File: src/rtl/dds_pkg.sv
// Shared types and default widths for the DDS sweep scheduler.
package dds_pkg;

  typedef enum logic [1:0] {
    ST_IDLE   = 2'd0,
    ST_SETTLE = 2'd1,
    ST_MEAS   = 2'd2,
    ST_DONE   = 2'd3
  } sweep_state_t;

  localparam int PTS_W_DEF    = 16;
  localparam int SETTLE_W_DEF = 24;

endpackage

File: src/rtl/sweep_timer.sv
// Loadable down-counter shared by the settle dwell and the measurement timeout.
module sweep_timer #(
  parameter int W = 24
) (
  input  logic         dac_clk,
  input  logic         rstn,
  input  logic         load,
  input  logic [W-1:0] load_val,
  input  logic         dec,
  output logic         zero
);

  logic [W-1:0] count_reg;

  // Load wins over decrement; the count parks at zero rather than wrapping.
  always_ff @(posedge dac_clk) begin
    if (!rstn) begin
      count_reg <= '0;
    end else if (load) begin
      count_reg <= load_val;
    end else if (dec && (count_reg != '0)) begin
      count_reg <= count_reg - W'(1);
    end
  end

  assign zero = (count_reg == '0);

endmodule

File: src/rtl/sweep_sched.sv
// Frequency sweep scheduler: steps a DDS frequency word, dwells, then handshakes a measurement per point.
// Optional measurement timeout enabled by defining SWEEP_SCHED_TIMEOUT_EN.
module sweep_sched
  import dds_pkg::*;
#(
  parameter int PTS_W      = PTS_W_DEF,
  parameter int SETTLE_W   = SETTLE_W_DEF,
  parameter int TMO_CYCLES = 1000000
) (
  input  logic                dac_clk,
  input  logic                rstn,
  input  logic                start,
  input  logic                abort,
  input  logic [31:0]         cfg_fword_start,
  input  logic [31:0]         cfg_fword_step,
  input  logic [PTS_W-1:0]    cfg_num_points,
  input  logic [SETTLE_W-1:0] cfg_settle,
  input  logic                meas_ack,
  output logic [31:0]         fword_out,
  output logic                param_wen,
  output logic                meas_req,
  output logic [PTS_W-1:0]    point_idx,
  output logic                busy,
  output logic                done,
  output logic                tmo_err
);

  localparam int TMO_W = $clog2(TMO_CYCLES + 1);
  localparam int TMR_W = (TMO_W > SETTLE_W) ? TMO_W : SETTLE_W;

  sweep_state_t        state_reg, state_next;
  logic [31:0]         fword_reg, fword_next;
  logic [PTS_W-1:0]    idx_reg, idx_next;
  logic                param_wen_reg, param_wen_next;
  logic [31:0]         step_reg;
  logic [PTS_W-1:0]    num_reg;
  logic [SETTLE_W-1:0] settle_reg;
  logic                latch_cfg;

  logic                tmr_load;
  logic [TMR_W-1:0]    tmr_load_val;
  logic                tmr_dec;
  logic                tmr_zero;

`ifdef SWEEP_SCHED_TIMEOUT_EN
  logic                tmo_err_reg, tmo_err_next;
`endif

  sweep_timer #(
    .W(TMR_W)
  ) u_timer (
    .dac_clk  (dac_clk),
    .rstn     (rstn),
    .load     (tmr_load),
    .load_val (tmr_load_val),
    .dec      (tmr_dec),
    .zero     (tmr_zero)
  );

  always_ff @(posedge dac_clk) begin
    if (!rstn) begin
      state_reg     <= ST_IDLE;
      fword_reg     <= '0;
      idx_reg       <= '0;
      param_wen_reg <= 1'b0;
      step_reg      <= '0;
      num_reg       <= '0;
      settle_reg    <= '0;
    end else begin
      state_reg     <= state_next;
      fword_reg     <= fword_next;
      idx_reg       <= idx_next;
      param_wen_reg <= param_wen_next;
      if (latch_cfg) begin
        step_reg   <= cfg_fword_step;
        num_reg    <= cfg_num_points;
        settle_reg <= cfg_settle;
      end
    end
  end

`ifdef SWEEP_SCHED_TIMEOUT_EN
  always_ff @(posedge dac_clk) begin
    if (!rstn) begin
      tmo_err_reg <= 1'b0;
    end else begin
      tmo_err_reg <= tmo_err_next;
    end
  end
`endif

  always_comb begin
    state_next     = state_reg;
    fword_next     = fword_reg;
    idx_next       = idx_reg;
    param_wen_next = 1'b0;
    latch_cfg      = 1'b0;
    tmr_load       = 1'b0;
    tmr_load_val   = '0;
    tmr_dec        = 1'b0;
`ifdef SWEEP_SCHED_TIMEOUT_EN
    tmo_err_next   = tmo_err_reg;
`endif

    // Abort outranks every other request, including a same-cycle ack or start.
    if (abort) begin
      state_next = ST_IDLE;
    end else begin
      case (state_reg)
        ST_IDLE: begin
          if (start && (cfg_num_points != '0)) begin
            latch_cfg      = 1'b1;
            state_next     = ST_SETTLE;
            fword_next     = cfg_fword_start;
            idx_next       = '0;
            param_wen_next = 1'b1;
            tmr_load       = 1'b1;
            tmr_load_val   = TMR_W'(cfg_settle);
`ifdef SWEEP_SCHED_TIMEOUT_EN
            tmo_err_next   = 1'b0;
`endif
          end
        end

        ST_SETTLE: begin
          if (tmr_zero) begin
            state_next = ST_MEAS;
`ifdef SWEEP_SCHED_TIMEOUT_EN
            // Loaded with N-1 so the zero test fires on the N-th MEAS cycle.
            tmr_load     = 1'b1;
            tmr_load_val = TMR_W'(TMO_CYCLES - 1);
`endif
          end else begin
            tmr_dec = 1'b1;
          end
        end

        ST_MEAS: begin
          if (meas_ack) begin
            if (idx_reg == (num_reg - PTS_W'(1))) begin
              state_next = ST_DONE;
            end else begin
              state_next     = ST_SETTLE;
              fword_next     = fword_reg + step_reg;
              idx_next       = idx_reg + PTS_W'(1);
              param_wen_next = 1'b1;
              tmr_load       = 1'b1;
              tmr_load_val   = TMR_W'(settle_reg);
            end
          end
`ifdef SWEEP_SCHED_TIMEOUT_EN
          else if (tmr_zero) begin
            state_next   = ST_IDLE;
            tmo_err_next = 1'b1;
          end else begin
            tmr_dec = 1'b1;
          end
`endif
        end

        ST_DONE: begin
          state_next = ST_IDLE;
        end

        default: begin
          state_next = ST_IDLE;
        end
      endcase
    end
  end

  assign fword_out = fword_reg;
  assign param_wen = param_wen_reg;
  assign point_idx = idx_reg;
  assign busy      = (state_reg != ST_IDLE);
  assign meas_req  = (state_reg == ST_MEAS);
  assign done      = (state_reg == ST_DONE);

`ifdef SWEEP_SCHED_TIMEOUT_EN
  assign tmo_err = tmo_err_reg;
`else
  assign tmo_err = 1'b0;
`endif

endmodule

File: config.mk
export PLATFORM = asap7
export DESIGN_NAME = sweep_sched
export DESIGN_NICKNAME = d
export VERILOG_FILES = /design/src/rtl/dds_pkg.sv /design/src/rtl/sweep_timer.sv /design/src/rtl/sweep_sched.sv
export SDC_FILE = /design/constraint.sdc
export NUM_CORES = 1
export LEC_CHECK = 0
export BUFFER_PORTS_ARGS = -buffer_cell BUFx2_ASAP7_75t_R
export CORE_MARGIN = 1
export CORE_UTILIZATION = 55
export CORNER = WC
export CTS_BUF_LIST = BUFx2_ASAP7_75t_R
export CTS_CLUSTER_DIAMETER = 30
export CTS_CLUSTER_SIZE = 40
export DETAILED_ROUTE_END_ITERATION = 10
export PLACE_DENSITY = 0.78
export SYNTH_ARGS = -nofsm -noshare
export SYNTH_HDL_FRONTEND = slang
export SYNTH_SLANG_ARGS = --single-unit
File: constraint.sdc
# times in ps, capacitances in fF
create_clock -name dac_clk -period 946 [get_ports dac_clk]
set_clock_uncertainty 20 [all_clocks]
set_input_delay 189.2 -clock dac_clk [delete_from_list [all_inputs] [get_ports dac_clk]]
set_output_delay 189.2 -clock dac_clk [all_outputs]
set_load 2 [all_outputs]
File: asap7_excerpts/config.mk
# Excerpt of asap7/config.mk
# A value set with ?= is a default, which the design's own settings replace.
export DONT_USE_CELLS          = *x1p*_ASAP7* *xp*_ASAP7*
export DONT_USE_CELLS          += SDF* ICG*
export IO_PLACER_H             ?= M4
export IO_PLACER_V             ?= M5
export PLACE_DENSITY ?= 0.60
export MIN_ROUTING_LAYER       ?= M2
export MIN_CLK_ROUTING_LAYER   ?= M4
export MAX_ROUTING_LAYER       ?= M7
File: asap7_excerpts/tech.lef
# Excerpt of asap7/lef/asap7_tech_1x_201209.lef
LAYER M2
  TYPE ROUTING ;
  DIRECTION HORIZONTAL ;
  WIDTH 0.018 ;
  PITCH 0.045 0.036 ;
END M2
LAYER M3
  TYPE ROUTING ;
  DIRECTION VERTICAL ;
  PITCH 0.036 ;
  WIDTH 0.018 ;
END M3
LAYER M4
  TYPE ROUTING ;
  DIRECTION HORIZONTAL ;
  PITCH 0.048 ;
  WIDTH 0.024 ;
END M4
LAYER M5
  TYPE ROUTING ;
  DIRECTION VERTICAL ;
  PITCH 0.048 ;
  WIDTH 0.024 ;
END M5
LAYER M6
  TYPE ROUTING ;
  DIRECTION HORIZONTAL ;
  PITCH 0.064 ;
  WIDTH 0.032 ;
END M6
LAYER M7
  TYPE ROUTING ;
  DIRECTION VERTICAL ;
  PITCH 0.064 ;
  WIDTH 0.032 ;
  TYPE ROUTING ;
  DIRECTION VERTICAL ;
END M7
# Excerpt of asap7/lef/asap7sc7p5t_28_R_1x_220121a.lef
SITE asap7sc7p5t
  CLASS CORE ;
  SIZE 0.054 BY 0.270 ;
END asap7sc7p5t
File: asap7_excerpts/setRC.tcl
# Excerpt of asap7/setRC.tcl
# Resistance in kohm and capacitance in fF, per um of wire. Final timing uses extracted values instead.
set_layer_rc -layer M2 -resistance 4.62311E-02 -capacitance 1.84542E-01
set_layer_rc -layer M3 -resistance 3.63251E-02 -capacitance 1.53955E-01
set_layer_rc -layer M4 -resistance 2.03083E-02 -capacitance 1.89434E-01
set_layer_rc -layer M5 -resistance 1.93005E-02 -capacitance 1.71593E-01
set_layer_rc -layer M6 -resistance 1.18619E-02 -capacitance 1.76146E-01
set_layer_rc -layer M7 -resistance 1.25311E-02 -capacitance 1.47030E-01
set_wire_rc -signal -resistance 3.23151E-02 -capacitance 1.73323E-01
set_wire_rc -clock -resistance 5.13971E-02 -capacitance 1.44549E-01
File: asap7_excerpts/cells.lib
/* Parts of the Liberty data used for synthesis and timing (excerpt, values as in the source).
   Cells: for some kinds of gate, the type with the most total area after synthesis of run 1. It
   also covers part of the worst setup path after synthesis of run 1. Some of that path's arcs have
   their delay table, in full. All files have the units and conditions of the first. Other cells,
   attributes and tables are omitted. */
/* asap7/lib/NLDM/asap7sc7p5t_AO_RVT_SS_nldm_211120.lib.gz */
library (asap7sc7p5t_AO_RVT_SS_nldm_211120) {
  delay_model : table_lookup;
  capacitive_load_unit (1,ff);
  leakage_power_unit : "1pW";
  time_unit : "1ps";
  voltage_unit : "1V";
  nom_temperature : 100;
  nom_voltage : 0.63;
  operating_conditions (PVT_0P63V_100C) {
    process : 1;
    temperature : 100;
    voltage : 0.63;
  }
  lu_table_template (delay_template_7x7_x1) {
    variable_1 : input_net_transition;
    variable_2 : total_output_net_capacitance;
  }
  cell (AO21x1_ASAP7_75t_R) {
    area : 0.08748;
    leakage_power () {
      value : 1595.57;
    }
    pin (Y) {
      direction : output;
      function : "(A1 * A2) + (B)";
    }
    pin (A1) {
      direction : input;
      capacitance : 0.514506;
      rise_capacitance : 0.514506;
      fall_capacitance : 0.50706;
    }
    pin (A2) {
      direction : input;
      capacitance : 0.528252;
      rise_capacitance : 0.528014;
      fall_capacitance : 0.528252;
    }
    pin (B) {
      direction : input;
      capacitance : 0.529141;
      rise_capacitance : 0.525341;
      fall_capacitance : 0.529141;
    }
  }
  cell (AOI21x1_ASAP7_75t_R) {
    area : 0.11664;
    pin (Y) {
      direction : output;
      function : "(!A1 * !B) + (!A2 * !B)";
      timing () {
        related_pin : "A1";
        timing_sense : negative_unate;
        timing_type : combinational;
        cell_fall (delay_template_7x7_x1) {
          index_1 ("5, 10, 20, 40, 80, 160, 320");
          index_2 ("0.36, 0.72, 1.44, 2.88, 5.76, 11.52, 23.04");
          values ( \
            "9.40709, 11.0413, 14.2591, 20.6166, 33.2281, 58.3377, 108.507", \
            "11.0285, 12.6618, 15.9026, 22.3608, 34.879, 59.9621, 110.098", \
            "14.0961, 15.9777, 19.2885, 25.5205, 38.274, 63.3401, 113.51", \
            "18.4353, 21.0085, 25.3524, 32.6028, 45.2972, 70.2686, 120.333", \
            "24.279, 27.6946, 33.7085, 43.4918, 59.0219, 84.4382, 133.883", \
            "32.2665, 36.8277, 44.8589, 58.2014, 79.2388, 111.276, 161.906", \
            "43.0923, 49.2941, 59.9585, 77.8291, 106.349, 150.086, 216.06" \
          );
        }
      }
    }
    pin (A1) {
      direction : input;
      capacitance : 1.02945;
      rise_capacitance : 1.02081;
      fall_capacitance : 1.02945;
    }
    pin (A2) {
      direction : input;
      capacitance : 0.885352;
      rise_capacitance : 0.885352;
      fall_capacitance : 0.883103;
    }
    pin (B) {
      direction : input;
      capacitance : 1.06635;
      rise_capacitance : 1.06635;
      fall_capacitance : 1.06424;
    }
  }
}
/* asap7/lib/NLDM/asap7sc7p5t_INVBUF_RVT_SS_nldm_220122.lib.gz */
library (asap7sc7p5t_INVBUF_RVT_SS_nldm_211120) {
  lu_table_template (delay_template_7x7_x1) {
    variable_1 : input_net_transition;
    variable_2 : total_output_net_capacitance;
  }
  cell (BUFx2_ASAP7_75t_R) {
    area : 0.0729;
    leakage_power () {
      value : 1885.9;
    }
    pin (Y) {
      direction : output;
      function : "A";
    }
    pin (A) {
      direction : input;
      capacitance : 0.5065;
      rise_capacitance : 0.5065;
      fall_capacitance : 0.506375;
    }
  }
  cell (BUFx3_ASAP7_75t_R) {
    area : 0.08748;
    pin (Y) {
      direction : output;
      function : "A";
      timing () {
        related_pin : "A";
        timing_sense : positive_unate;
        timing_type : combinational;
        cell_rise (delay_template_7x7_x1) {
          index_1 ("5, 10, 20, 40, 80, 160, 320");
          index_2 ("1.44, 2.88, 5.76, 11.52, 23.04, 46.08, 92.16");
          values ( \
            "21.6123, 25.3873, 32.0785, 44.7256, 69.5331, 118.873, 217.384", \
            "23.3848, 27.1437, 33.8478, 46.5008, 71.3093, 120.657, 219.173", \
            "27.1431, 30.8771, 37.5719, 50.2205, 75.0318, 124.384, 222.905", \
            "33.8486, 37.6256, 44.2903, 56.9299, 81.7746, 131.14, 229.669", \
            "43.5504, 47.4832, 54.324, 67.0602, 91.8163, 141.166, 239.709", \
            "57.0291, 61.3566, 68.4197, 81.1013, 105.991, 155.123, 253.688", \
            "75.1665, 80.082, 87.7301, 100.672, 125.284, 174.562, 273.628" \
          );
        }
      }
    }
    pin (A) {
      direction : input;
      capacitance : 0.587707;
      rise_capacitance : 0.587656;
      fall_capacitance : 0.587707;
    }
  }
}
/* asap7/lib/NLDM/asap7sc7p5t_OA_RVT_SS_nldm_211120.lib.gz */
library (asap7sc7p5t_OA_RVT_SS_nldm_211120) {
  cell (OA211x2_ASAP7_75t_R) {
    area : 0.11664;
    leakage_power () {
      value : 2244.72;
    }
    pin (Y) {
      direction : output;
      function : "(A1 * B * C) + (A2 * B * C)";
    }
    pin (A1) {
      direction : input;
      capacitance : 0.452518;
      rise_capacitance : 0.450054;
      fall_capacitance : 0.452518;
    }
    pin (A2) {
      direction : input;
      capacitance : 0.481403;
      rise_capacitance : 0.481403;
      fall_capacitance : 0.480953;
    }
    pin (B) {
      direction : input;
      capacitance : 0.364942;
      rise_capacitance : 0.364942;
      fall_capacitance : 0.359935;
    }
    pin (C) {
      direction : input;
      capacitance : 0.375156;
      rise_capacitance : 0.375156;
      fall_capacitance : 0.368269;
    }
  }
}
/* asap7/lib/NLDM/asap7sc7p5t_SEQ_RVT_SS_nldm_220123.lib */
library (asap7sc7p5t_SEQ_RVT_SS_nldm_220123) {
  cell (DFFHQNx1_ASAP7_75t_R) {
    area : 0.2916;
    leakage_power () {
      value : 3148.24;
    }
    pin (QN) {
      direction : output;
      function : "IQN";
    }
    pin (CLK) {
      direction : input;
      capacitance : 0.446638;
      rise_capacitance : 0.446567;
      fall_capacitance : 0.446638;
    }
    pin (D) {
      direction : input;
      capacitance : 0.524726;
      rise_capacitance : 0.524726;
      fall_capacitance : 0.518657;
    }
    ff (IQN,IQNN) {
      clocked_on : "CLK";
      next_state : "!D";
    }
  }
}
/* asap7/lib/NLDM/asap7sc7p5t_SIMPLE_RVT_SS_nldm_211120.lib.gz */
library (asap7sc7p5t_SIMPLE_RVT_SS_nldm_211120) {
  cell (XNOR2x2_ASAP7_75t_R) {
    area : 0.16038;
    leakage_power () {
      value : 3279.96;
    }
    pin (Y) {
      direction : output;
      function : "(A * B) + (!A * !B)";
    }
    pin (A) {
      direction : input;
      capacitance : 0.902191;
      rise_capacitance : 0.901377;
      fall_capacitance : 0.902191;
    }
    pin (B) {
      direction : input;
      capacitance : 0.858791;
      rise_capacitance : 0.858791;
      fall_capacitance : 0.773648;
    }
  }
}
Yosys cells after proc, flatten, opt, wreduce, memory -nomap -nowiden
Index checks and enable logic that the tools add are counted.
{"block": "op_classes", "addsub": 4, "reduce_logical": 12, "eq_ne": 8, "bitwise_logic": 2, "muxes": 30}
{"op": "$mux 24", "n": 6}
{"op": "$mux 32", "n": 3}
{"op": "$pmux 32 s2", "n": 1}
{"op": "$mux 16", "n": 3}
{"op": "$pmux 24 s2", "n": 1}
{"op": "$add 32x32->32", "n": 1}
{"op": "$pmux 16 s2", "n": 1}
{"op": "$logic_not 24->1", "n": 1}
{"op": "$reduce_bool 24->1", "n": 1}
{"op": "$sub 24x1->24 const B", "n": 1}
{"op": "$add 16x1->16 const B", "n": 1}
{"op": "$eq 16x16->1", "n": 1}
{"op": "$reduce_bool 16->1", "n": 1}
{"op": "$sub 16x1->16 const B", "n": 1}
{"op": "$mux 1", "n": 9}
{"op": "$mux 2", "n": 4}
{"op": "$ne 2x2->1 const B", "n": 4}
{"op": "$pmux 2 s4", "n": 1}
{"op": "$reduce_bool 2->1", "n": 3}
{"op": "$reduce_and 5->1", "n": 1}
{"op": "$eq 2x2->1 const B", "n": 2}
{"op": "$reduce_and 3->1", "n": 1}
{"op": "$eq 2x1->1 const B", "n": 1}
{"op": "$logic_and 1x1->1", "n": 2}
{"op": "other kinds (4)", "n": 5}
{"block": "totals", "inputBits": 109, "regBits": 147}

Longest topological paths before layout
Gate-level depths: netlist of run 1.
{"block": "logic_depth", "ltp_word": 7, "ltp_mapped": 13, "mapped_depth_nobuf": 11}

Modules after synthesis
A second synthesis of run 1 with hierarchy kept.
{"block": "hier_totals", "hier_cells": 1335, "hier_area_um2": 159.578}
{"mod": "sweep_sched", "cells_each": 1118, "area_per_inst_um2": 133.232, "seq_area_each_um2": 35.867, "instances": 1}
{"mod": "sweep_timer", "cells_each": 217, "area_per_inst_um2": 26.346, "seq_area_each_um2": 6.998, "instances": 1}

Least setup slack after synthesis of run 1
OpenSTA, ideal clock, no wires.
{"block": "synth_path", "kind": "input to register", "startpoint": "input port cfg_num_points[6]", "endpoint": "register u_timer.count_reg[17]", "t_arrival_ps": 685.6, "path_buffers": 4, "slack_ps": 210.6, "required_ps": 896.2, "stages": 12, "setup_ps": 29.8, "path_cell_list": "OR4x1 -> OR5x1 -> OA21x2 -> AND3x1 -> BUFx2 -> NAND2x1 -> OA21x2 -> BUFx3 -> BUFx3 -> BUFx3 -> AOI21x1 -> AOI211x1"}
{"block": "synth_via", "elab_chain_cells": 6}
{"element": "start: declaration", "line_no": "sweep_sched.sv:16", "text": "input logic [PTS_W-1:0] cfg_num_points,"}
{"element": "$reduce_bool 16->1 (*)", "line_no": "sweep_sched.sv:111", "text": "if (start && (cfg_num_points != '0)) begin"}
{"element": "$logic_and 1x1->1 (*)", "line_no": "sweep_sched.sv:111"}
{"element": "$mux 24 or $mux 1 (tied branches)", "line_no": "sweep_sched.sv:111"}
{"element": "$pmux 24 s2 or $pmux 1 s2 (tied branches)", "line_no": "sweep_sched.sv:109", "text": "case (state_reg)"}
{"element": "$mux 24 or $mux 1 (tied branches)"}
{"element": "$mux 24 or $reduce_bool 2->1 (tied branches)"}
{"element": "end signal: assignment", "line_no": "sweep_timer.sv:20", "text": "count_reg <= load_val;"}
{"element": "end signal: assignment", "line_no": "sweep_timer.sv:22", "text": "count_reg <= count_reg - W'(1);"}
{"element": "end: declaration", "line_no": "sweep_timer.sv:13", "text": "logic [W-1:0] count_reg;"}
Every way passes the cells marked *; elsewhere a longest branch is shown, timed or not.
A chain may end at the register's enable or synchronous reset.

Final worst setup path of run 1
{"block": "layout_path", "startpoint": "register num_reg[0]", "endpoint": "register fword_reg[5], in the netlist fword_out[5]"}
{"block": "layout_via", "elab_chain_cells": 4}
{"element": "start: declaration", "line_no": "sweep_sched.sv:36", "text": "logic [PTS_W-1:0] num_reg;"}
{"element": "start signal: assignment", "line_no": "sweep_sched.sv:76", "text": "num_reg <= cfg_num_points;"}
{"element": "$sub 16x1->16", "line_no": "sweep_sched.sv:140", "text": "if (idx_reg == (num_reg - PTS_W'(1))) begin"}
{"element": "$eq 16x16->1", "line_no": "sweep_sched.sv:140"}
{"element": "$ne 2x2->1 (no line)"}
{"element": "$reduce_and 5->1 (no line)"}
{"element": "end signal: assignment", "line_no": "sweep_sched.sv:71", "text": "fword_reg <= fword_next;"}
{"element": "end: declaration", "line_no": "sweep_sched.sv:32", "text": "logic [31:0] fword_reg, fword_next;"}
Every way passes these cells.

The excerpt's cells in the synthesized netlist of run 1
{"cell_type": "DFFHQNx1", "n": 147, "total_area_um2": 42.865}
{"cell_type": "OA211x2", "n": 117, "total_area_um2": 13.647}
{"cell_type": "BUFx2", "n": 165, "total_area_um2": 12.028}
{"cell_type": "AO21x1", "n": 94, "total_area_um2": 8.223}
{"cell_type": "XNOR2x2", "n": 50, "total_area_um2": 8.019}
{"cell_type": "AOI21x1", "n": 22, "total_area_um2": 2.566}
{"cell_type": "BUFx3", "n": 16, "total_area_um2": 1.400}
{"cell_type": "types not in the excerpt (37)", "n": 621, "total_area_um2": 62.811}
{"cell_type": "all cells", "n": 1232, "total_area_um2": 151.559}

Cell delays on the worst setup path before layout of run 1
OpenSTA, ideal clock, no wires.
{"block": "synth_path_start", "kind": "input to register", "input_arrival_ps": 189.2}
{"cell_type": "OR4x1", "arc": "D->Y", "edges": "fall->fall", "in_slew_ps": 0.0, "fanout": 1, "output_load_fF": 0.47, "arc_delay_ps": 53.7, "out_arrival_ps": 242.9}
{"cell_type": "OR5x1", "arc": "E->Y", "edges": "fall->fall", "in_slew_ps": 19.7, "fanout": 1, "output_load_fF": 0.54, "arc_delay_ps": 71.9, "out_arrival_ps": 314.8}
{"cell_type": "OA21x2", "arc": "A2->Y", "edges": "fall->fall", "in_slew_ps": 24.2, "fanout": 2, "output_load_fF": 1.03, "arc_delay_ps": 40.0, "out_arrival_ps": 354.8}
{"cell_type": "AND3x1", "arc": "C->Y", "edges": "fall->fall", "in_slew_ps": 15.9, "fanout": 1, "output_load_fF": 0.51, "arc_delay_ps": 24.8, "out_arrival_ps": 379.7}
{"cell_type": "BUFx2", "arc": "A->Y", "edges": "fall->fall", "in_slew_ps": 12.1, "fanout": 10, "output_load_fF": 5.06, "arc_delay_ps": 40.7, "out_arrival_ps": 420.4}
{"cell_type": "NAND2x1", "arc": "B->Y", "edges": "fall->rise", "in_slew_ps": 32.2, "fanout": 9, "output_load_fF": 4.41, "arc_delay_ps": 46.3, "out_arrival_ps": 466.6}
{"cell_type": "OA21x2", "arc": "B->Y", "edges": "rise->rise", "in_slew_ps": 74.3, "fanout": 4, "output_load_fF": 1.98, "arc_delay_ps": 49.5, "out_arrival_ps": 516.1}
{"cell_type": "BUFx3", "arc": "A->Y", "edges": "rise->rise", "in_slew_ps": 24.2, "fanout": 10, "output_load_fF": 5.39, "arc_delay_ps": 38.1, "out_arrival_ps": 554.3}
{"cell_type": "BUFx3", "arc": "A->Y", "edges": "rise->rise", "in_slew_ps": 31.8, "fanout": 10, "output_load_fF": 4.71, "arc_delay_ps": 39.1, "out_arrival_ps": 593.4}
{"cell_type": "BUFx3", "arc": "A->Y", "edges": "rise->rise", "in_slew_ps": 28.9, "fanout": 10, "output_load_fF": 8.90, "arc_delay_ps": 47.4, "out_arrival_ps": 640.8}
{"cell_type": "AOI21x1", "arc": "A1->Y", "edges": "rise->fall", "in_slew_ps": 48.1, "fanout": 1, "output_load_fF": 0.82, "arc_delay_ps": 23.0, "out_arrival_ps": 663.8}
{"cell_type": "AOI211x1", "arc": "B->Y", "edges": "fall->rise", "in_slew_ps": 24.6, "fanout": 1, "output_load_fF": 0.52, "arc_delay_ps": 21.8, "out_arrival_ps": 685.6}
{"block": "synth_path_end", "t_arrival_ps": 685.6, "required_ps": 896.2, "slack_ps": 210.6}

==> flow_summary.yaml, run 1 <==
status:
  status: "complete, no violations"
synthesis:
  ys_warn_count: 1
  yosys-top-cells-area: "DFFHQNx1 28%, OA211x2 9.0%, BUFx2 7.9%"
  synth-async-reset-ratio_pct: 0
  ys_types: 44
  ys.flop_type: "DFFHQNx1"
  synth_top_area_share_pct: 28.3
  yosysTopAreaCell: "DFFHQNx1"
  synth_cells: 1232
  ys_seq_area_share_pct: 28.3
  avgSynthCellArea_um2: 0.123
  synthesis.area_um2: 152
  ys_ff_latch: 147
  synth_nets: 1342
sta:
  timing.fmax_mhz: 1190
  tns_ps: 0
  slew_violations: 0
  min_period_ps: 841
  rsz0062_at_grt: "no"
  setup_slack_ps: 105
  slew_headroom_pct: 16.6
  fin_crit_sh_pct: 88.9
  hold_violations: 0
  timing.hold.ws_ps: 71.2
  final-setup-viol-count: 0
  tightest_slew_ps: 267
placement:
  hpwl_um: 2320
  place_congestion: 0.613
  portBuffers: 160
  placedCellCount: 1340
  dp_worst_setup_slack_ps: 84.6
drt:
  drcViolationCount: 0
  avgViaCountPerCell: 8.03
  routedWlPerCell_um: 2.33
  vias: 11024
  drt_wl_total_um: 3190
  drtIter0Drc: 356
  dr.pass1.iters: 4
  detail-route-antenna-nets: 0
cells_and_area:
  final-seq-area_um2: 42.9
  drive_above_1_share_pct: 44.5
  antenna_cells: 0
  fin_cells: 1372
  final_nets: 1347
  multi_input_area_um2: 90.2
  area_delta_synth_final_pct: 3.37
  nFillCells: 1458
power_and_ir_drop:
  power.share.combinational_pct: 29.4
  p_int_mw: 0.237
  fin_total_pwr_mw: 0.358
  power_switching_mw: 0.120
  powerDensity_nw_per_um2: 2290
  clockPowerShare_pct: 22.8
  swShare_pct: 33.4
  seq_power_share_pct: 47.8
  power.leakage_nw: 1910
  peakVddDrop_uv: 1000
clock_network:
  clockBufferDepth: 2
  h-tree-depth: 4
  post-cts-setup-buffers: 0
  cts_tree: "done"
  root_buffer: "BUFx2"
  cts_made_buffers: 17
  cts.repair.resized: 0
  clk_latency_ps: 134
  clk_pin_slew_worst_paths_ps: 66
  clock_sinks: 147
  cts_hold_buffers: 0
run:
  drv_cap: 0
critical_path:
  cp.arrival_ps: 925
  worstReg2RegStart: "num_reg[0]$_SDFFE_PN0P_"
  startpoint_type: "flop"
  crit_fanout: 38
  required_ps: 1029
  setup.worst_path.start: "num_reg[0]$_SDFFE_PN0P_"
  critPathKind: "reg2reg"
  end_kind: "flop"
floorplanning:
  pin_count: 162
  die_area_um2: 346
  rows: 61
  dieHeight_um: 18.6
  core_area_um2: 272
  die_w_um: 18.6
  initial_core_util_pct: 55.7
grt:
  grt_pass1_vias: 10199
  grt_max_degree: 116
  overflow: 0
  grtUsageTotal_pct: 11.0
  grt_pass1_wl_um: 4950
min_path:
  min-delay-start: "cfg_settle[8]"
  hold_path_class: "in2reg"
[cells in the final DEF (no fill, tap or decap), drive strengths merged, types with 2 or more instances in the layout]
| cell | Yosys | layout |
|---|---|---|
| AO221 | 29 | 29 |
| BUF | 184 | 188 |
| OAI22 | 3 | 3 |
| NAND3 | 4 | 4 |
| AND5 | 8 | 8 |
| NOR3 | 7 | 7 |
| OR5 | 6 | 6 |
| AOI21 | 22 | 22 |
| AO211 | 3 | 3 |
| NOR2 | 18 | 18 |
| AO22 | 5 | 5 |
| MAJ | 19 | 19 |
| XNOR2 | 50 | 50 |
| OA21 | 32 | 32 |
| OR3 | 26 | 26 |
| OR4 | 8 | 8 |
| DFFHQN | 147 | 147 |
| AOI211 | 23 | 23 |
| OAI21 | 16 | 16 |
| AND2 | 51 | 51 |
| AO32 | 23 | 23 |
| AOI221 | 2 | 2 |
| NAND2 | 85 | 85 |
| OR2 | 29 | 29 |
| AND4 | 27 | 27 |
| AO21 | 94 | 94 |
| INV | 106 | 119 |
| XOR2 | 39 | 39 |
| AOI22 | 4 | 4 |
| OA211 | 117 | 117 |
| AND3 | 36 | 36 |
| AO31 | 2 | 2 |
[stage by stage]
| stage | utilization [%] | cell area, um^2 |
|---|---|---|
| 2_1_floorplan | - | 152 |
| 3_3_place_gp | 56.5 | 154 |
| 3_5_place_dp | 56.5 | 154 |
| 4_1_cts | 57.6 | 157 |
| 5_1_grt | 57.6 | 157 |
| 6_report | 57.6 | 157 |
[path summary, 6_finish.rpt]
| path | endpoint | slack [ps] | cells past startpoint |
|---|---|---|---|
| max | fword_out[5]$_SDFFE_PN0P_ | 105 | 8 |
| min | settle_reg[8]$_SDFFE_PN0P_ | 71 | 3 |
| max reg2reg | fword_out[5]$_SDFFE_PN0P_ | 105 | 8 |
| min reg2reg | u_timer.count_reg[7]$_SDFFE_PN0P_ | 75 | 1 |
[synthesized netlist by cell type, types with 6 or more instances]
| library cell | count |
|---|---|
| DFFHQNx1 | 147 |
| AND3x1 | 35 |
| OAI21x1 | 16 |
| NOR2x1 | 18 |
| AND4x1 | 25 |
| AND2x2 | 50 |
| OR3x1 | 26 |
| MAJx2 | 19 |
| BUFx3 | 16 |
| BUFx2 | 165 |
| NOR3x1 | 7 |
| XOR2x2 | 39 |
| OR4x1 | 8 |
| AO21x1 | 94 |
| OA211x2 | 117 |
| XNOR2x2 | 50 |
| OR5x1 | 6 |
| OR2x2 | 29 |
| AO221x1 | 29 |
| AOI211x1 | 23 |
| INVx1 | 106 |
| AND5x1 | 8 |
| NAND2x1 | 85 |
| OA21x2 | 32 |
| AOI21x1 | 22 |
| AO32x1 | 23 |
[cells by family after synthesis]
family,after synthesis,synth area share [%]
AO/OA/AOI/OAI,380,29.5
adder cells (fa/ha/maj),20,1.78
XOR/XNOR,89,9.42
flip-flops,147,28.3
other,1,0.0289
AND/OR/NAND/NOR,305,18.8
buffers and inverters,290,12.2
[power groups by stage]
| stage | logic, mW | clock network [mW] | registers, mW |
|---|---|---|---|
| 3_5_place_dp | 0.105 | 0 | 0.177 |
| 5_1_grt | 0.110 | 0.0868 | 0.172 |
| 3_3_place_gp | 0.104 | 0 | 0.177 |
| 4_1_cts | 0.105 | 0.0821 | 0.171 |
| 6_report | 0.105 | 0.0816 | 0.171 |
| 2_1_floorplan | 0.0990 | 0 | 0.174 |
[final cells by class]
type                    count  share of cell area, %
multi-input cells         794                   57.6
flip-flops and latches    147                   27.4
repair buffers            170                   8.00
inverters                 106                   2.99
well taps                 122                   2.27
clock inverters            14                  0.959
clock buffers              18                  0.838
tie cells                   1                 0.0279
[worst max-delay path, cell delays in order, from the launching register on]
cell and delay [ps]:
DFFHQNx1 128, AND4x1 110, AND4x2 83, NOR3x1 25, OR5x1 75, OR5x1 108, AO21x2 124, OA211x2 107
AOI211x1 23
[per-layer routing]
metal	routed length (um)	GRT usage (%)
M7	3	0
M6	0	0
M5	103	2.75
M4	346	2.67
M3	1580	22.9
M2	1160	25.1
Note: power is estimated with default switching activity, not from simulation.
==> run 2: changes to the inputs <==
Settings changed: RECOVER_POWER set to 50.
==> run 2 against run 1 <==
  * Via count about the same
  * Sequential cell count unchanged
  * Worst setup slack worse by 0.095 ps
  * The flow now finishes with violations (max-slew violations)
  * Clock power about the same
  * Largest cell class unchanged
  * Sequential power about the same
  * Routed wire length about the same
  * Non-clock buffer count unchanged
  * Final cell count unchanged
  * Global-route usage unchanged
  * Power about the same
  * Sequential share of layout area about the same
==> flow_summary.yaml, run 2 (same netlist as run 1, synthesis figures left out) <==
status:
  status: "finished, violations left"
  violations: "max-slew violations"
drt:
  vias: 11034
  routedWlPerCell_um: 2.32
  drt_wl_total_um: 3190
  drcViolationCount: 0
  avgViaCountPerCell: 8.04
  detail-route-antenna-nets: 0
  drtIter0Drc: 350
  dr.pass1.iters: 4
floorplanning:
  rows: 61
  initial_core_util_pct: 55.7
  die_area_um2: 346
  core_area_um2: 272
  pin_count: 162
  dieHeight_um: 18.6
  die_w_um: 18.6
run:
  drv_cap: 0
sta:
  final-setup-viol-count: 0
  rsz0062_at_grt: "no"
  fin_crit_sh_pct: 88.9
  timing.fmax_mhz: 1190
  slew_violations: 82
  slew_headroom_pct: -49.9
  min_period_ps: 841
  setup_slack_ps: 105
  hold_violations: 0
  tns_ps: 0
  tightest_slew_ps: 480
cells_and_area:
  area_delta_synth_final_pct: 3.33
  layout_commonest_cell: "BUFx2"
  fin_area_um2: 157
  fin_cells: 1372
  multi_input_area_um2: 90.2
  nFillCells: 1458
  antenna_cells: 0
  final_nets: 1347
  final_cell_mix: "185 x BUFx2, 147 x DFFHQNx1, 117 x OA211x2"
  drive_above_1_share_pct: 44.5
  final-seq-area_um2: 42.9
placement:
  postPlaceCellArea_um2: 154
  hpwl_um: 2320
  dp_worst_setup_slack_ps: 84.6
  portBuffers: 160
  place_congestion: 0.613
  placedCellCount: 1340
clock_network:
  clk_pin_slew_worst_paths_ps: 67
  cts.repair.resized: 0
  clockBufferDepth: 2
  cts_made_buffers: 17
  cts_tree: "done"
  clock_sinks: 147
  root_buffer: "BUFx2"
  post-cts-setup-buffers: 0
  clk_latency_ps: 134
  cts_hold_buffers: 0
  h-tree-depth: 4
min_path:
  hold_path_class: "in2reg"
power_and_ir_drop:
  power.leakage_nw: 1910
  powerDensity_nw_per_um2: 2290
  clockPowerShare_pct: 22.7
  power_switching_mw: 0.120
  p_int_mw: 0.237
  fin_total_pwr_mw: 0.359
  seq_power_share_pct: 47.8
  power.share.combinational_pct: 29.5
  swShare_pct: 33.4
  peakVddDrop_uv: 1010
grt:
  grt_pass1_vias: 10199
  overflow: 0
  grt_max_degree: 116
  grtUsageTotal_pct: 11.0
  grt_pass1_wl_um: 4950
critical_path:
  required_ps: 1029
  critPathKind: "reg2reg"
  crit_fanout: 38
  end_kind: "flop"
  cp.arrival_ps: 925
  startpoint_type: "flop"
==> run 2: layout make-up <==
| type | instances | area share, % |
|---|---|---|
| Tap cell | 122 | 2.27 |
| Sequential cell | 147 | 27.4 |
| Timing Repair Buffer | 170 | 7.97 |
| Multi-Input combinational cell | 794 | 57.6 |
| Clock buffer | 18 | 0.838 |
| Inverter | 106 | 2.99 |
| Tie cell | 1 | 0.0279 |
| Clock inverter | 14 | 0.959 |
==> run 2: power by group through the flow <==
| stage | Clock (mW) | Combinational [mW] | Sequential (mW) |
|---|---|---|---|
| 6_report | 0.0815 | 0.106 | 0.171 |
| 5_1_grt | 0.0868 | 0.110 | 0.172 |
| 4_1_cts | 0.0821 | 0.105 | 0.171 |
| 3_5_place_dp | 0 | 0.105 | 0.177 |
| 3_3_place_gp | 0 | 0.104 | 0.177 |
| 2_1_floorplan | 0 | 0.0990 | 0.174 |
==> run 2: per-stage QoR <==
step	hold WS (ps)	utilization, %
2_1_floorplan	71.2	-
3_3_place_gp	75.0	56.5
3_5_place_dp	75.6	56.5
4_1_cts	66.1	57.6
5_1_grt	56.2	57.5
6_report	70.8	57.5
==> run 2: critical path, stage by stage (launching register included) <==
cell,delay [ps]
DFFHQNx1,128
AND4x1,110
AND4x2,83
NOR3x1,25
OR5x1,75
OR5x1,107
AO21x2,123
OA211x2,107
AOI211x1,23
==> run 2: path summary, 6_finish.rpt <==
check	from	end	slack, ps	cells after the start
worst min-delay path	cfg_settle[8]	settle_reg[8]$_SDFFE_PN0P_	71	3
worst max register to register	num_reg[0]$_SDFFE_PN0P_	fword_out[5]$_SDFFE_PN0P_	105	8
worst max-delay path	num_reg[0]$_SDFFE_PN0P_	fword_out[5]$_SDFFE_PN0P_	105	8
worst min register to register	u_timer.count_reg[7]$_SDFFE_PN0P_	u_timer.count_reg[7]$_SDFFE_PN0P_	75	1
==> run 2: metal layers <==
metal / vias to the layer above / routed length (um) / share of wire [%] / track usage, %
M1: 4282 / - / - / -
M2: 5951 / 1160 / 36 / 25.1
M3: 686 / 1580 / 49 / 22.9
M4: 109 / 342 / 11 / 2.67
M5: 3 / 104 / 3.3 / 2.75
M6: 3 / 0 / 0 / 0
M7: - / 3 / 0.094 / 0
==> run 3: changes to the inputs <==
Settings changed: CORE_MARGIN 1 to 1.5, CORE_UTILIZATION 55 to 60, PLACE_DENSITY 0.78 to 0.84.
==> run 3 against run 2 <==
  * The run now ends clean
  * Power is 1.7% higher
  * Global-route usage is 0.21 points lower
  * Non-clock buffer count stayed put
  * Die area is 3.2% higher
  * Routed wire length is 2.6% higher
==> flow_summary.yaml, run 3 (same netlist as run 1, synthesis figures left out) <==
grt:
  grtUsageTotal_pct: 10.8
  grt_max_degree: 89
  overflow: 0
  grt_pass1_wl_um: 5100
  grt_pass1_vias: 10079
clock_network:
  cts.repair.resized: 0
  h-tree-depth: 4
  post-cts-setup-buffers: 0
  cts_made_buffers: 17
  cts_hold_buffers: 0
  clk_pin_slew_worst_paths_ps: 78
  cts_tree: "done"
  clk_latency_ps: 139
  clock_sinks: 147
  clockBufferDepth: 2
  root_buffer: "BUFx2"
power_and_ir_drop:
  p_int_mw: 0.239
  seq_power_share_pct: 47.1
  power_switching_mw: 0.124
  peakVddDrop_uv: 1370
  swShare_pct: 34.1
  power.leakage_nw: 1910
  powerDensity_nw_per_um2: 2320
  clockPowerShare_pct: 23.9
  power.share.combinational_pct: 29.0
cells_and_area:
  drive_above_1_share_pct: 44.5
  fin_area_um2: 157
  antenna_cells: 0
  area_delta_synth_final_pct: 3.88
  nFillCells: 1289
  final_cell_mix: "186 x BUFx2, 147 x DFFHQNx1, 117 x OA211x2"
  layout_commonest_cell: "BUFx2"
  final_nets: 1347
drt:
  drcViolationCount: 0
  dr.pass1.iters: 4
  drtIter0Drc: 345
  avgViaCountPerCell: 8.09
  detail-route-antenna-nets: 0
  vias: 11045
  routedWlPerCell_um: 2.39
  drt_wl_total_um: 3270
sta:
  tightest_slew_ps: 309
  rsz0062_at_grt: "no"
  timing.hold.ws_ps: 66.7
  slew_headroom_pct: 3.39
  tns_ps: 0
  final-setup-viol-count: 0
  timing.fmax_mhz: 1220
  slew_violations: 0
  fin_crit_sh_pct: 86.7
  min_period_ps: 820
  hold_violations: 0
critical_path:
  critical_path.cell_chain: "AND4x1 > AND4x2 > NOR3x1 > OR5x1 > OR5x1 > AO21x2 > OA211x2 > AOI211x1"
  startpoint_type: "flop"
  required_ps: 1034
  cp_common_cell: "OR5x1"
  cp.arrival_ps: 908
  critical_path.max_stage_delay_ps: 128
  end_kind: "flop"
  path_buf_inv: 0
  critPathKind: "reg2reg"
  crit_path_top_delay_cell: "DFFHQNx1"
  cp_top_family: "simple AND/OR/NAND/NOR gates"
  crit_fanout: 38
min_path:
  hold_path_class: "in2reg"
floorplanning:
  die_area_um2: 357
  dieHeight_um: 18.9
  pin_count: 162
  core_area_um2: 249
  rows: 58
  die_w_um: 18.9
  initial_core_util_pct: 61.0
status:
  status: "complete, no violations"
placement:
  place_congestion: 0.607
  portBuffers: 160
  hpwl_um: 2420
  postPlaceCellArea_um2: 154
run:
  drv_cap: 0
==> run 3: layout make-up <==
cell class,instances,area (um^2),share of cell area (%)
Multi-Input combinational cell,794,90.2,57.3
Sequential cell,147,42.9,27.2
Timing Repair Buffer,170,12.4,7.90
Inverter,106,4.68,2.97
Tap cell,116,3.38,2.15
Clock inverter,14,2.55,1.62
Clock buffer,18,1.31,0.833
Tie cell,1,0.0437,0.0278
==> run 3: layer usage <==
metal	GRT usage [%]	wire, um
M4	3.48	364
M6	0	0
M5	3.08	132
M2	24.3	1200
M3	21.5	1570
M7	0	0
==> run 3: worst paths after layout <==
| check | slack, ps | end | start | cells after the start |
|---|---|---|---|---|
| min | 67 | num_reg[12]$_SDFFE_PN0P_ | cfg_num_points[12] | 2 |
| min reg2reg | 75 | fword_out[1]$_SDFFE_PN0P_ | fword_out[1]$_SDFFE_PN0P_ | 1 |
| max reg2reg | 126 | fword_out[8]$_SDFFE_PN0P_ | num_reg[0]$_SDFFE_PN0P_ | 8 |
| max | 126 | fword_out[8]$_SDFFE_PN0P_ | num_reg[0]$_SDFFE_PN0P_ | 8 |
==> run 3: worst reg2reg max path: cells and delay by family (launching register included) <==
family | cells | stage delay, ps
compound gates | 3 | 250
flops | 1 | 128
simple gates | 5 | 396
==> run 3: per-stage QoR <==
| stage | setup slack (ps) | power [mW] | util, % | cells |
|---|---|---|---|---|
| finish | 126 | 0.365 | 63.3 | 1366 |
| detailed placement | 150 | 0.282 | 61.8 | 1334 |
| global route | 107 | 0.375 | 63.3 | 1366 |
| floorplan | 211 | 0.273 | - | 1232 |
| global placement | 159 | 0.281 | 61.8 | 1334 |
| CTS | 132 | 0.364 | 63.3 | 1366 |
==> run 3: power by group through the flow <==
stage	registers, mW	logic (mW)	clock network [mW]
after floorplan	0.174	0.0990	0
after global placement	0.177	0.104	0
after detailed placement	0.177	0.105	0
after CTS	0.171	0.105	0.0873
after global routing	0.173	0.110	0.0924
final	0.172	0.106	0.0873
